`src/rtl/count_ser_pkg.sv`:
```
// Shared types and constants for the count serializer.
// Frame length depends on the SER_PARITY_EN build macro (adds an even-parity bit).
package count_ser_pkg;

    localparam int DATA_W = 8;

`ifdef SER_PARITY_EN
    localparam int FRAME_LEN = DATA_W + 1;
`else
    localparam int FRAME_LEN = DATA_W;
`endif

    // Width of the bit index inside a frame (0 .. FRAME_LEN-1).
    localparam int BIT_W = $clog2(FRAME_LEN);

    typedef enum logic [1:0] {
        ST_IDLE  = 2'd0,
        ST_LOAD  = 2'd1,
        ST_SHIFT = 2'd2,
        ST_GAP   = 2'd3
    } state_e;

endpackage

```
`src/rtl/count_ser_fifo.sv`:
```
// Small synchronous FIFO buffering count words ahead of the serializer.
// DEPTH must be a power of two so the pointers wrap by natural overflow.
module count_ser_fifo
    import count_ser_pkg::*;
#(
    parameter int  DEPTH = 4,
    localparam int PTR_W = $clog2(DEPTH),
    localparam int CNT_W = PTR_W + 1
) (
    input  logic              clk,
    input  logic              rst,
    input  logic              push,
    input  logic [DATA_W-1:0] push_data,
    input  logic              pop,
    output logic [DATA_W-1:0] pop_data,
    output logic              full,
    output logic              empty,
    output logic [CNT_W-1:0]  count
);

    logic [DATA_W-1:0] mem_q [DEPTH];
    logic [PTR_W-1:0]  wr_ptr_q, wr_ptr_d;
    logic [PTR_W-1:0]  rd_ptr_q, rd_ptr_d;
    logic [CNT_W-1:0]  count_q, count_d;
    logic              do_push;
    logic              do_pop;

    assign full     = (count_q == CNT_W'(DEPTH));
    assign empty    = (count_q == '0);
    assign count    = count_q;
    assign pop_data = mem_q[rd_ptr_q];

    // Guard against over/underflow even if a caller misbehaves.
    assign do_push = push & ~full;
    assign do_pop  = pop & ~empty;

    // Next pointer and occupancy; push+pop together leaves the count alone.
    always_comb begin
        wr_ptr_d = wr_ptr_q;
        rd_ptr_d = rd_ptr_q;
        count_d  = count_q;
        if (do_push) wr_ptr_d = wr_ptr_q + PTR_W'(1);
        if (do_pop)  rd_ptr_d = rd_ptr_q + PTR_W'(1);
        case ({do_push, do_pop})
            2'b10:   count_d = count_q + CNT_W'(1);
            2'b01:   count_d = count_q - CNT_W'(1);
            default: count_d = count_q;
        endcase
    end

    // Pointer/occupancy registers; reset empties the FIFO logically.
    always_ff @(posedge clk) begin
        if (rst) begin
            wr_ptr_q <= '0;
            rd_ptr_q <= '0;
            count_q  <= '0;
        end else begin
            wr_ptr_q <= wr_ptr_d;
            rd_ptr_q <= rd_ptr_d;
            count_q  <= count_d;
        end
    end

    // Storage array; contents need no reset since pointers define validity.
    always_ff @(posedge clk) begin
        if (do_push) mem_q[wr_ptr_q] <= push_data;
    end

endmodule

```
`src/rtl/count_serializer.sv`:
```
// Count serializer: buffers 8-bit count words and shifts them out MSB first
// on a divided serial clock, with ser_frame marking each frame.
// Build macro SER_PARITY_EN appends an even-parity bit to each frame.
module count_serializer
    import count_ser_pkg::*;
#(
    parameter int  DEPTH = 4,
    parameter int  DIV   = 2,
    localparam int CNT_W = $clog2(DEPTH) + 1
) (
    input  logic              clk,
    input  logic              rst,
    input  logic [DATA_W-1:0] in_data,
    input  logic              in_valid,
    output logic              in_ready,
    output logic              ser_clk,
    output logic              ser_data,
    output logic              ser_frame,
    output logic              busy,
    output logic [CNT_W-1:0]  fifo_count,
    output logic              ovf,
    output state_e            state_dbg
);

    // One bit period is 2*DIV cycles: ser_clk low for the first half, high for the second.
    localparam int             PER      = 2 * DIV;
    localparam int             PH_W     = $clog2(PER);
    localparam logic [PH_W-1:0] PH_LAST  = PH_W'(PER - 1);
    localparam logic [PH_W-1:0] PH_HALF  = PH_W'(DIV);
    localparam logic [BIT_W-1:0] BIT_LAST = BIT_W'(FRAME_LEN - 1);

    logic              fifo_full;
    logic              fifo_empty;
    logic              fifo_push;
    logic              fifo_pop;
    logic [DATA_W-1:0] fifo_head;

    state_e                 state_q, state_d;
    logic [PH_W-1:0]        phase_q, phase_d;
    logic [BIT_W-1:0]       bit_q, bit_d;
    logic [FRAME_LEN-1:0]   sreg_q, sreg_d;
    logic                   ser_clk_q, ser_clk_d;
    logic                   ser_data_q, ser_data_d;
    logic                   ser_frame_q, ser_frame_d;
    logic                   busy_q, busy_d;
    logic                   ovf_q, ovf_d;

    // Handshake: a word transfers on a posedge where in_valid and in_ready are
    // both high; in_ready depends only on registered occupancy, never on in_valid,
    // and a word offered while in_ready is low is dropped and flagged in ovf.
    assign in_ready  = ~fifo_full;
    assign fifo_push = in_valid & in_ready;
    // LOAD is only entered with a non-empty FIFO, so it always pops a real word.
    assign fifo_pop  = (state_q == ST_LOAD);

    count_ser_fifo #(
        .DEPTH (DEPTH)
    ) u_fifo (
        .clk       (clk),
        .rst       (rst),
        .push      (fifo_push),
        .push_data (in_data),
        .pop       (fifo_pop),
        .pop_data  (fifo_head),
        .full      (fifo_full),
        .empty     (fifo_empty),
        .count     (fifo_count)
    );

    // Next-state, timing counters, shift register and registered outputs.
    always_comb begin
        state_d = state_q;
        phase_d = phase_q;
        bit_d   = bit_q;
        sreg_d  = sreg_q;

        case (state_q)
            ST_IDLE: begin
                if (!fifo_empty) state_d = ST_LOAD;
            end
            ST_LOAD: begin
                state_d = ST_SHIFT;
                phase_d = '0;
                bit_d   = '0;
`ifdef SER_PARITY_EN
                sreg_d  = {fifo_head, ^fifo_head};
`else
                sreg_d  = fifo_head;
`endif
            end
            ST_SHIFT: begin
                if (phase_q == PH_LAST) begin
                    phase_d = '0;
                    if (bit_q == BIT_LAST) begin
                        state_d = ST_GAP;
                    end else begin
                        bit_d  = bit_q + BIT_W'(1);
                        sreg_d = {sreg_q[FRAME_LEN-2:0], 1'b0};
                    end
                end else begin
                    phase_d = phase_q + PH_W'(1);
                end
            end
            ST_GAP: begin
                if (phase_q == PH_LAST) begin
                    phase_d = '0;
                    state_d = fifo_empty ? ST_IDLE : ST_LOAD;
                end else begin
                    phase_d = phase_q + PH_W'(1);
                end
            end
            default: state_d = ST_IDLE;
        endcase

        // Outputs are derived from the next state so they are glitch-free flops.
        ser_frame_d = (state_d == ST_SHIFT);
        ser_clk_d   = (state_d == ST_SHIFT) && (phase_d >= PH_HALF);
        ser_data_d  = (state_d == ST_SHIFT) ? sreg_d[FRAME_LEN-1] : 1'b0;
        busy_d      = (state_d != ST_IDLE);
        ovf_d       = ovf_q | (in_valid & fifo_full);
    end

    // FSM and output registers with synchronous reset (aborts any frame).
    always_ff @(posedge clk) begin
        if (rst) begin
            state_q     <= ST_IDLE;
            phase_q     <= '0;
            bit_q       <= '0;
            sreg_q      <= '0;
            ser_clk_q   <= 1'b0;
            ser_data_q  <= 1'b0;
            ser_frame_q <= 1'b0;
            busy_q      <= 1'b0;
            ovf_q       <= 1'b0;
        end else begin
            state_q     <= state_d;
            phase_q     <= phase_d;
            bit_q       <= bit_d;
            sreg_q      <= sreg_d;
            ser_clk_q   <= ser_clk_d;
            ser_data_q  <= ser_data_d;
            ser_frame_q <= ser_frame_d;
            busy_q      <= busy_d;
            ovf_q       <= ovf_d;
        end
    end

    assign ser_clk   = ser_clk_q;
    assign ser_data  = ser_data_q;
    assign ser_frame = ser_frame_q;
    assign busy      = busy_q;
    assign ovf       = ovf_q;
    assign state_dbg = state_q;

endmodule

```
`config.mk`:
```
export PLATFORM = asap7
export DESIGN_NAME = count_serializer
export DESIGN_NICKNAME = d
export VERILOG_FILES = /design/src/rtl/count_ser_pkg.sv /design/src/rtl/count_ser_fifo.sv /design/src/rtl/count_serializer.sv
export SDC_FILE = /design/constraint.sdc
export NUM_CORES = 1
export LEC_CHECK = 0
export BUFFER_PORTS_ARGS = -buffer_cell BUFx2_ASAP7_75t_R
export CORE_UTILIZATION = 65
export CORNER = TC
export CTS_CLUSTER_SIZE = 20
export DETAILED_ROUTE_END_ITERATION = 8
export GPL_ROUTABILITY_DRIVEN = 0
export GPL_TIMING_DRIVEN = 1
export PLACE_DENSITY = 0.87
export SYNTH_ARGS = -nofsm -noshare
export SYNTH_HDL_FRONTEND = slang
export SYNTH_SLANG_ARGS = --single-unit
```
`constraint.sdc`:
```
# times in ps, capacitances in fF
create_clock -name clk -period 460 [get_ports clk]
set_input_delay 115 -clock clk [delete_from_list [all_inputs] [get_ports clk]]
set_output_delay 115 -clock clk [all_outputs]
set_load 2 [all_outputs]
```
Yosys cells after proc, flatten, opt, wreduce, memory -nomap -nowiden
Memory sizes are Yosys's and may differ from the RTL's. A register that Yosys moved wholly into a read port is not among the register bits.
Index checks and enable logic that the tools add are counted.
- bitwise gates (word level): 8
- reduce and logical (&&, ||, !) cells: 9
- add/sub/neg operators: 6
- equality and inequality tests: 11
- mux-type cells: 19
- order comparisons: 1
- operator list (kind ; count):
    2-to-1 mux 8 bit ; 2
    one-hot mux 8 bit (2 select lines) ; 1
    2-to-1 mux 2 bit ; 7
    one-hot mux 3 bit (2 select lines) ; 2
    == test 2 bit (second input constant) ; 5
    one-hot mux 2 bit (4 select lines) ; 1
    adder 2 x 1 -> 2 bit (second input constant) ; 3
    adder 3 x 1 -> 3 bit (second input constant) ; 2
    == test 3 bit (second input constant) ; 2
    2-to-1 mux 3 bit ; 2
    nonzero test 2 bit ; 3
    AND 1 bit ; 4
    == test 2 x 1 -> 1 bit (second input constant) ; 2
    != test 2 bit (second input constant) ; 2
    one-hot mux 2 bit (2 select lines) ; 1
    OR reduction 2 bit ; 2
    logical NOT 3 bit ; 1
    2-to-1 mux 1 bit ; 3
    inverter 1 bit ; 3
    AND reduction 3 bit ; 1
    subtractor 3 x 1 -> 3 bit (second input constant) ; 1
    >= comparator 2 bit (second input constant) ; 1
    logical NOT 2 bit ; 1
    logical AND 1 bit ; 1
    OR 1 bit ; 1
- bits of input ports: 11
- bits in writable memories: 32
- output and inout port bits: 11
- memories: 1
- flip-flop bits (word level): 27
- memories (name ; depth ; width ; read ports ; clocked after memory_dff ; wr ports ; line ; RTL):
    u_fifo.mem_q ; 4 ; 8 ; 1 ; 1 ; 1 ; count_ser_fifo.sv:21 ; logic [DATA_W-1:0] mem_q [DEPTH];

Depth between registers and ports, before layout
Gate-level depths: netlist of run 1.
- word-level depth: 7
- depth in mapped cells: 7

By module
A second synthesis of run 1 with hierarchy kept.
- cell total of the unflattened synthesis: 342
- area, all modules: 44.075 µm²
- by module, submodules not included (module ; area each (µm²) ; cells an instance ; times used):
    count_ser_fifo ; 28.854 ; 228 ; 1
    count_serializer ; 15.222 ; 114 ; 1

Worst setup path before layout of run 1
Ideal clock, no wire load.
- kind: in2reg
- start: input port rst
- end: register u_fifo.count_q[2], in the netlist u_fifo.count[2]
- required time: 439.4 ps
- slack: 187.1 ps
- library setup time: 20.6 ps
- buffers on the path: 3
- data arrival time: 252.3 ps
- stages: 5
- cell sequence: BUFx2 > INVx1 > BUFx2 > BUFx2 > AND4x1
- RTL lines (what ; line ; RTL):
    start: declaration ; count_serializer.sv:12 ; input logic rst,
    end signal: assignment ; count_ser_fifo.sv:60 ; count_q <= count_d;
    end: declaration ; count_ser_fifo.sv:24 ; logic [CNT_W-1:0] count_q, count_d;
No word-level cell between the ends.

Worst setup path in the final report of run 1
- start: register state_q[1], in the netlist state_dbg[1]
- end: output port state_dbg[1]
- RTL lines (what ; line ; RTL):
    start: declaration ; count_serializer.sv:38 ; state_e state_q, state_d;
    start signal: assignment ; count_serializer.sv:136 ; state_q <= state_d;
    end: declaration ; count_serializer.sv:22 ; output state_e state_dbg
No word-level cell between the ends.

==> flow_metrics.py, run 1 <==
metrics = {
    "critical_path": {
        "critical_path_class": "flip-flop to primary output",
        "r2r_setup_slack_ps": 136,
        "cp-end-kind": "primary output",
        "required_ps": 345,
        "critPathMaxFanout": 16,
        "crit_path_start_kind": "flip-flop",
        "worstPathArrival_ps": 282,
    },
    "yosys": {
        "ys_warn_count": 1,
        "ys_top_cells_by_count": "DFFHQNx1 (61), INVx1 (58), AND3x1 (49), AO21x1 (42), NAND2x1 (25)",
        "syn_inst": 351,
        "avgSynthCellArea_um2": 0.124,
        "synth_most_common_cell": "DFFHQNx1",
        "syn_area_um2": 43.4,
        "ys_dominant_reg_cell": "DFFHQNx1",
        "synth_area_leaders": "DFFHQNx1 (41%), AND3x1 (9.9%), AO21x1 (8.5%)",
        "synth-seq-area-share_pct": 41.0,
        "synth_seq_cells": 61,
        "synth_top_area_share_pct": 41.0,
        "synth_largest_area_cell": "DFFHQNx1",
        "syn_nets": 362,
        "yosys.cell_types.count": 30,
        "synthArstFlopShare_pct": 0,
    },
    "run": {
        "drv_cap": 0,
    },
    "global_routing": {
        "grt.m2_usage_pct": 21.4,
        "grt_pass1_vias": 2682,
        "grt_util_m4_pct": 2.86,
        "grt_pass1_wl_um": 1170,
        "grt-ovfl-total": 0,
        "top_usage_layer": "M2",
        "grt_usage_pct": 9.05,
        "m3_usage_pct": 16.6,
        "grt_start_max_net_pins": 33,
    },
    "timing": {
        "rsz0062_at_grt": "no",
        "fin_ws_ps": 62.8,
        "hold_viol": 0,
        "setup_tns_ps": 0,
        "slew_viol_final": 0,
        "fin_worst_skew_ps": 5.76,
        "fin_crit_sh_pct": 86.4,
        "fmax_mhz": 2520,
        "setup_viol": 0,
        "worst_slew_pin_slew_ps": 137,
        "period_minus_slack_ps": 397,
        "slew_headroom_pct": 57.3,
    },
    "clocking": {
        "hold_buffers": 0,
        "numCtsBuffers": 9,
        "cts_sinks": 61,
        "cts_tree": "built",
        "clkTransAtPathRegs_ps": 34,
        "cts_resized": 0,
        "cts_setup_buffers": 0,
        "clock_latency_ps": 64,
        "cts-root-buf": "BUFx2",
        "ctsLongestPathBuffers": 2,
        "h-tree-depth": 3,
    },
    "cells_and_area": {
        "area_delta_synth_final_pct": 9.58,
        "drive_above_1_share_pct": 25.3,
        "antenna_cells": 0,
        "nets": 374,
    },
    "placed_design": {
        "pre_cts_slack_ps": 139,
        "hpwl_um": 494,
        "io_buffer_count": 21,
    },
    "floorplanning": {
        "ios": 22,
        "coreArea_um2": 63.4,
        "fp.dieH_um": 10.2,
        "die_x_um": 10.2,
        "placementRows": 29,
        "start_util_pct": 68.4,
        "dieArea_um2": 103,
    },
    "pwr": {
        "finalPower_mw": 0.482,
        "vdd_drop_max_mv": 2.58,
        "power.leakage_nw": 41.2,
        "p_per_area_nw_per_um2": 10100,
    },
    "route": {
        "ant_nets": 0,
        "wl_per_cell_um": 1.67,
        "drc_errors": 0,
        "vias": 3015,
        "viasPerCell": 7.08,
        "firstDrtPassIters": 4,
        "drtIter0Drc": 66,
        "wirelength_um": 712,
    },
    "worst_hold_path": {
        "hold_class": "flip-flop to flip-flop",
    },
    "outcome": {
        "status": "finished clean",
    },
}
-- power by group --
part           internal, mW  total [mW]  switching (mW)
registers             0.200       0.219          0.0189
clock network         0.107       0.168          0.0609
logic                0.0470      0.0950          0.0480
total                 0.354       0.482           0.128
-- cell families after synthesis --
logic type	after synthesis	synth area share, %
buffers and inverters	81	10.2
XOR/XNOR	1	0.370
AO/OA/AOI/OAI	95	24.7
flip-flops	61	41.0
AND/OR/NAND/NOR	113	23.6
-- routing by layer --
metal  vias to the layer above  wire [um]
M4                          24         84
M5                           0         24
M6                           0          0
M2                        1586        265
M3                         200        337
M1                        1205          -
M7                           -          0
-- cell type report --
class	instances	area [um2]
Multi-Input combinational cell	209	21.1
Sequential cell	61	17.8
Fill cell	327	15.9
Inverter	58	2.54
Clock buffer	15	2.49
Timing Repair Buffer	24	1.79
Tap cell	58	1.69
Clock inverter	1	0.0729
-- registers in the layout, indices dropped and copies added, names as in the netlist, named ones only --
name / cells
bit_q: 3
busy: 1
ovf: 1
phase_q: 2
ser_clk: 1
ser_data: 1
ser_frame: 1
sreg_q: 8
state_dbg: 2
u_fifo.count: 3
u_fifo.mem_q: 32
u_fifo.rd_ptr_q: 2
u_fifo.wr_ptr_q: 2
-- critical path, stage by stage (launching register included) --
cell and delay, ps:
DFFHQNx1 107, INVx1 67, BUFx2 42
-- cells in the final DEF, fill, tap and decap left out, drive strengths merged, types with 5 or more instances in the layout --
master  Yosys  final
INV        58     59
OA31        8      8
BUF        23     39
OA21       15     15
OA211      17     17
DFFHQN     61     61
OAI21       6      6
OR3         6      6
AO21       42     42
AND3       49     49
NOR2       12     12
AND4        5      5
NAND2      25     25
AND2        7      7
-- path summary, 6_finish.rpt --
path | start | endpoint | cells past startpoint
worst max-delay path | state_dbg[1] | state_dbg[1] | 2
worst min-delay path | u_fifo.rd_ptr_q[0] | flip-flop | 2
worst max register to register | state_dbg[0] | bit_q[2] | 4
worst min register to register | u_fifo.rd_ptr_q[0] | flip-flop | 2
-- through the flow --
stage          cells  hold WS, ps  area [um2]  utilization (%)
4_1_cts          426         63.7        47.5             74.9
3_3_place_gp     410         64.9        45.0             70.9
6_report         426         64.0        47.5             74.9
5_1_grt          426         64.8        47.5             74.9
3_5_place_dp     410         65.0        45.0             70.9
2_1_floorplan    351         63.6        43.4                -
Power figures use the tool's default switching activity.
==> inputs of run 2 (changes only) <==
--- a/config.mk
+++ b/config.mk
@@ -5,6 +5,7 @@
 export SDC_FILE = /design/constraint.sdc
 export NUM_CORES = 1
 export LEC_CHECK = 0
+export ABC_AREA = 1
 export BUFFER_PORTS_ARGS = -buffer_cell BUFx2_ASAP7_75t_R
 export CORE_UTILIZATION = 65
 export CORNER = TC
@@ -12,7 +13,8 @@
 export DETAILED_ROUTE_END_ITERATION = 8
 export GPL_ROUTABILITY_DRIVEN = 0
 export GPL_TIMING_DRIVEN = 1
-export PLACE_DENSITY = 0.87
+export PLACE_DENSITY = 0.86
+export SLEW_MARGIN = 5
 export SYNTH_ARGS = -nofsm -noshare
 export SYNTH_HDL_FRONTEND = slang
 export SYNTH_SLANG_ARGS = --single-unit
==> run 2 against run 1 <==
Compared with the run above:
- worst setup slack better by 61 ps
- via count down 9.8%
- sequential share of layout area down 1.1 points
- largest cell class unchanged
- first-iteration DRC count down 32%
- synthesized cell count up 4.0%
- highest routed layer unchanged
- area after synthesis up 7.3%
- count of clock-buffer cells in the layout down 1
- maximum frequency up 18%
- combinational power up 120%
- clock skew up 0.51 ps
- utilization down 5.4 points
==> flow_metrics.py, run 2 <==
metrics = {
    "outcome": {
        "status": "finished clean",
    },
    "clocking": {
        "hold_buffers": 0,
        "cts-root-buf": "BUFx2",
        "h-tree-depth": 3,
        "clock_latency_ps": 61,
        "cts_sinks": 61,
        "clkTransAtPathRegs_ps": 30,
        "cts_resized": 0,
        "ctsLongestPathBuffers": 2,
        "cts_tree": "built",
        "numCtsBuffers": 9,
        "cts_setup_buffers": 0,
    },
    "yosys": {
        "ys_dominant_reg_cell": "DFFHQNx1",
        "syn_inst": 365,
        "synth_area_leaders": "DFFHQNx1 (38%), OAI21x1 (13%), NAND2x1 (9.4%)",
        "yosys.cell_types.count": 28,
        "synth-seq-area-share_pct": 38.2,
        "syn_area_um2": 46.5,
        "avgSynthCellArea_um2": 0.128,
        "synth_largest_area_cell": "DFFHQNx1",
        "synthArstFlopShare_pct": 0,
        "synth_top_area_share_pct": 38.2,
        "synth_seq_cells": 61,
        "ys_top_cells_by_count": "INVx1 (65), DFFHQNx1 (61), OAI21x1 (53), NAND2x1 (50), AOI21x1 (37)",
        "ys_warn_count": 1,
        "syn_nets": 376,
        "synth_most_common_cell": "INVx1",
    },
    "worst_hold_path": {
        "worstHoldPathCells": 1,
        "hp-start": "bit_q[2]",
        "hold_path_end": "bit_q[2]",
        "hold_class": "flip-flop to flip-flop",
    },
    "route": {
        "drtIter0Drc": 45,
        "ant_nets": 0,
        "vias": 2719,
        "viasPerCell": 6.08,
        "wl_per_cell_um": 1.41,
        "drc_errors": 0,
        "wirelength_um": 630,
        "firstDrtPassIters": 2,
    },
    "timing": {
        "setup_tns_ps": 0,
        "slew_headroom_pct": 37.2,
        "slew_viol_final": 0,
        "fin_crit_sh_pct": 73.0,
        "setup_viol": 0,
        "rsz0062_at_grt": "no",
        "fmax_mhz": 2980,
        "worst_slew_pin_slew_ps": 201,
        "fin_worst_skew_ps": 6.28,
        "hold_viol": 0,
        "period_minus_slack_ps": 336,
    },
    "floorplanning": {
        "dieArea_um2": 109,
        "ios": 22,
        "fp.dieH_um": 10.5,
        "placementRows": 31,
        "start_util_pct": 66.0,
        "die_x_um": 10.5,
        "coreArea_um2": 70.5,
    },
    "critical_path": {
        "crit_path_start_kind": "flip-flop",
        "reg2reg_from": "u_fifo.count[0]",
        "worstReg2RegEnd": "u_fifo.mem_q[3][2]",
        "required_ps": 345,
        "r2r_setup_slack_ps": 143,
        "ff2ff_path_depth": 5,
        "worstPathArrival_ps": 221,
        "critical_path_class": "flip-flop to primary output",
        "critPathMaxFanout": 5,
        "cp-end-kind": "primary output",
    },
    "cells_and_area": {
        "nFillCells": 354,
        "post-route-util_pct": 69.5,
        "drive_above_1_share_pct": 18.4,
        "top_regs": "u_fifo.mem_q (32), sreg_q (8)",
        "nets": 393,
        "fin_cells": 447,
        "antenna_cells": 0,
        "area_delta_synth_final_pct": 5.30,
        "regMostFlops": "u_fifo.mem_q",
        "largest_reg_flops": 32,
        "mostFrequentLayoutCells": "INVx1 (65), DFFHQNx1 (61), OAI21x1 (53), NAND2x1 (50), AOI21x1 (37)",
        "layout_commonest_cell": "INVx1",
    },
    "global_routing": {
        "grt-ovfl-total": 0,
        "grt_pass1_wl_um": 1110,
        "grt_pass1_vias": 2667,
        "grt_usage_pct": 7.79,
        "grt_start_max_net_pins": 24,
    },
    "run": {
        "drv_cap": 0,
    },
    "pwr": {
        "power.leakage_nw": 39.0,
        "vdd_drop_max_mv": 2.83,
        "p_per_area_nw_per_um2": 11400,
    },
    "placed_design": {
        "hpwl_um": 461,
        "io_buffer_count": 21,
        "dp_cells": 433,
    },
}
[run 2: changes by cell type after synthesis, sizes merged, moves of 4 or more]
cell / change
AO21: -39
AND3: -42
OA31: -8
OA211: -17
BUF: -6
NAND2: +35
AND4: -4
INV: +12
OAI21: +47
NOR2: +19
OA21: -11
AOI21: +35
[run 2: metrics by stage]
stage / instance area, um2 / worst slack [ps] / hold WS (ps) / power, mW
floorplan: 46.5 / 203 / 51.5 / 0.445
global placement: 47.6 / 124 / 52.9 / 0.462
detailed placement: 47.6 / 121 / 55.5 / 0.465
CTS: 49.0 / 121 / 54.9 / 0.559
global route: 49.0 / 110 / 56.8 / 0.578
finish: 49.0 / 124 / 53.6 / 0.557
[run 2: critical path: stages (launching register included)]
cell,delay [ps]
DFFHQNx1,74
AND2x2,41
NAND2x1,19
BUFx2,25
[run 2: worst max-delay path by stage]
| stage | start | end | slack [ps] | cells past startpoint |
|---|---|---|---|---|
| 3_5_place_dp | in_valid | u_fifo.mem_q[3][3] | 121 | 5 |
| 2_1_floorplan | in_valid | u_fifo.mem_q[3][0] | 203 | 5 |
| 4_1_cts | u_fifo.count[0] | in_ready | 121 | 3 |
| 3_3_place_gp | in_valid | u_fifo.mem_q[3][3] | 124 | 5 |
| 6_report | u_fifo.count[0] | in_ready | 124 | 3 |
| 5_1_grt | u_fifo.count[0] | in_ready | 110 | 3 |
[run 2: logic make-up (layout without fill, tap and decap cells)]
group	count (synthesis)	count (layout)	share of synthesized area (%)
buffers and inverters	87	107	12.2
and+or+nand+nor	116	116	24.3
DFF	61	61	38.2
xor gates and xnor gates	1	1	0.345
AOI/OAI and AO/OA	100	100	24.9
[run 2: layer usage]
layer  wire length [um]  GRT usage (%)  vias to the layer above
M7                    0              0                        -
M6                    0              0                        0
M5                   20           2.91                        0
M4                   40           2.65                       23
M3                  305           15.4                       89
M2                  263           17.1                     1441
M1                    -              -                     1166
[run 2: cell type report]
class	count	area, um2	share of cell area, %
Multi-Input combinational cell	217	23.1	47.1
Timing Repair Buffer	23	1.71	3.48
Inverter	70	3.27	6.66
Clock buffer	14	1.37	2.80
Tap cell	62	1.81	3.69
Sequential cell	61	17.8	36.3
[run 2: power by group]
part           internal [mW]  switching, mW  total (mW)
logic                 0.0759          0.132       0.208
clock network         0.0476         0.0518      0.0993
registers              0.222         0.0274       0.250
total                  0.346          0.211       0.557
==> inputs of run 3 (changes only) <==
--- a/config.mk
+++ b/config.mk
@@ -5,15 +5,15 @@
 export SDC_FILE = /design/constraint.sdc
 export NUM_CORES = 1
 export LEC_CHECK = 0
-export ABC_AREA = 1
+export ABC_AREA = 0
 export BUFFER_PORTS_ARGS = -buffer_cell BUFx2_ASAP7_75t_R
-export CORE_UTILIZATION = 65
+export CORE_UTILIZATION = 60
 export CORNER = TC
 export CTS_CLUSTER_SIZE = 20
 export DETAILED_ROUTE_END_ITERATION = 8
 export GPL_ROUTABILITY_DRIVEN = 0
 export GPL_TIMING_DRIVEN = 1
-export PLACE_DENSITY = 0.86
+export PLACE_DENSITY = 0.81
 export SLEW_MARGIN = 5
 export SYNTH_ARGS = -nofsm -noshare
 export SYNTH_HDL_FRONTEND = slang
==> constraint.sdc (replaced) <==
# times in ps, capacitances in fF
create_clock -name clk -period 350 [get_ports clk]
set_input_delay 87.5 -clock clk [delete_from_list [all_inputs] [get_ports clk]]
set_output_delay 87.5 -clock clk [all_outputs]
set_load 2 [all_outputs]
==> run 3 against run 2 <==
Compared with the run above:
- register-to-register slack got worse by 66 ps
- die area up 0.77%
- critical endpoint is now state_dbg[1]
- non-clock buffer count grew 3
- combinational power fell by 38%
- first-iteration DRC count increased by 91%
- cell area is 4.3% lower
- sequential power up 14%
==> flow_metrics.py, run 3 (synthesis results as in run 1) <==
metrics = {
    "critical_path": {
        "critical_path_class": "flip-flop to primary output",
        "crit_buf_inv": 2,
        "cp-end-kind": "primary output",
        "worstReg2RegEnd": "u_fifo.wr_ptr_q[1]",
        "r2r_setup_slack_ps": 77,
        "reg2reg_from": "u_fifo.count[1]",
        "crit_path_start_kind": "flip-flop",
        "cp.depth": 2,
        "required_ps": 263,
        "startpoint": "state_dbg[1]",
        "ff2ff_path_depth": 4,
        "worstPathArrival_ps": 229,
        "slowest_delay_ps": 75,
        "critPathMaxFanout": 12,
        "crit_end": "state_dbg[1]",
        "crit_family": "buffers and inverters",
        "worstPathCellList": "INVx1 > BUFx2",
        "critical_path.slowest_cell": "DFFHQNx1",
    },
    "floorplanning": {
        "dieArea_um2": 110,
        "ios": 22,
        "start_util_pct": 61.5,
        "coreArea_um2": 70.5,
        "fp.dieH_um": 10.5,
        "placementRows": 31,
        "die_x_um": 10.5,
    },
    "cells_and_area": {
        "regMostFlops": "u_fifo.mem_q",
        "multi_input_area_um2": 21.1,
        "seq_area_um2": 17.8,
        "layout_commonest_cell": "DFFHQNx1",
        "largest_reg_flops": 32,
        "nFillCells": 370,
        "top_regs": "u_fifo.mem_q (32), sreg_q (8)",
        "final_area_um2": 46.9,
        "area_delta_synth_final_pct": 8.10,
        "mostFrequentLayoutCells": "DFFHQNx1 (61), INVx1 (58), AND3x1 (49), AO21x1 (42), BUFx2 (31)",
        "nets": 376,
        "drive_above_1_share_pct": 25.5,
        "post-route-util_pct": 66.5,
        "antenna_cells": 0,
    },
    "route": {
        "drc_errors": 0,
        "firstDrtPassIters": 2,
        "wl_per_cell_um": 1.58,
        "ant_nets": 0,
        "drtIter0Drc": 86,
        "wirelength_um": 682,
        "vias": 2869,
        "viasPerCell": 6.66,
    },
    "timing": {
        "setup_tns_ps": 0,
        "fin_crit_sh_pct": 90.4,
        "slew_viol_final": 0,
        "worst_slew_pin_slew_ps": 131,
        "fmax_mhz": 3160,
        "period_minus_slack_ps": 317,
        "setup_viol": 0,
        "hold_viol": 0,
        "slew_headroom_pct": 59.0,
        "rsz0062_at_grt": "no",
        "fin_worst_skew_ps": 6.53,
    },
    "clocking": {
        "h-tree-depth": 3,
        "clock_latency_ps": 63,
        "cts_resized": 0,
        "cts-root-buf": "BUFx2",
        "numCtsBuffers": 9,
        "cts_sinks": 61,
        "cts_tree": "built",
        "hold_buffers": 0,
        "cts_setup_buffers": 0,
        "ctsLongestPathBuffers": 2,
        "clkTransAtPathRegs_ps": 32,
    },
    "placed_design": {
        "postPlaceCellArea_um2": 45.2,
        "io_buffer_count": 21,
        "hpwl_um": 494,
    },
    "pwr": {
        "p_per_area_nw_per_um2": 12100,
        "power.leakage_nw": 39.8,
        "vdd_drop_max_mv": 2.90,
        "finalPower_mw": 0.565,
    },
    "global_routing": {
        "top_usage_layer": "M2",
        "grt.m2_usage_pct": 18.0,
        "grt-ovfl-total": 0,
        "grt_usage_pct": 7.82,
        "m3_usage_pct": 15.1,
        "grt_pass1_wl_um": 1130,
        "grt_start_max_net_pins": 33,
        "grt_util_m4_pct": 2.94,
        "grt_pass1_vias": 2655,
    },
    "run": {
        "drv_cap": 0,
    },
    "worst_hold_path": {
        "hold_class": "primary input to flip-flop",
    },
    "outcome": {
        "status": "finished clean",
    },
}
## run 3: cell types whose count changed in the layout (fill, tap and decap cells not counted), moves of 8 or more
cell | before | now
OAI21x1 | 53 | 6
AND3x1 | 7 | 49
AO21x1 | 3 | 42
AOI21x1 | 37 | 2
NAND2x1 | 50 | 25
OA211x2 | 0 | 17
NOR2x1 | 24 | 12
OA21x2 | 4 | 15
NAND2x2 | 10 | 0
OA31x2 | 0 | 8
## run 3: where the power goes
part	leakage [nW]	internal, mW	switching (mW)
logic	24.1	0.0632	0.0668
clock network	2.00	0.0761	0.0755
registers	13.7	0.263	0.0207
total	39.8	0.402	0.163
## run 3: routing by layer
layer	wire, um	share of wire, %
M7	0	0
M6	0	0
M5	16	2.3
M4	67	9.8
M3	320	47
M2	277	41
## run 3: worst min path at each step
stage	start	end	slack, ps	cells past startpoint
global placement	u_fifo.mem_q[2][2]	u_fifo.mem_q[2][2]	65	2
detailed placement	u_fifo.mem_q[3][1]	u_fifo.mem_q[3][1]	66	2
CTS	rst	busy	45	2
floorplan	u_fifo.mem_q[2][0]	u_fifo.mem_q[2][0]	64	2
finish	rst	busy	46	2
global route	rst	busy	43	2
## run 3: layout make-up
class,instances,area share [%]
Multi-Input combinational cell,209,45.1
Sequential cell,61,37.9
Inverter,58,5.41
Timing Repair Buffer,26,4.20
Tap cell,62,3.86
Clock buffer,13,3.17
Clock inverter,2,0.311
## run 3: through the flow
step / hold slack [ps] / setup WS [ps] / instances
floorplan: 63.6 / 101 / 351
global placement: 64.9 / 79.0 / 416
detailed placement: 65.7 / 75.5 / 416
CTS: 45.3 / 34.3 / 431
global route: 42.8 / 24.6 / 431
finish: 46.3 / 33.5 / 431
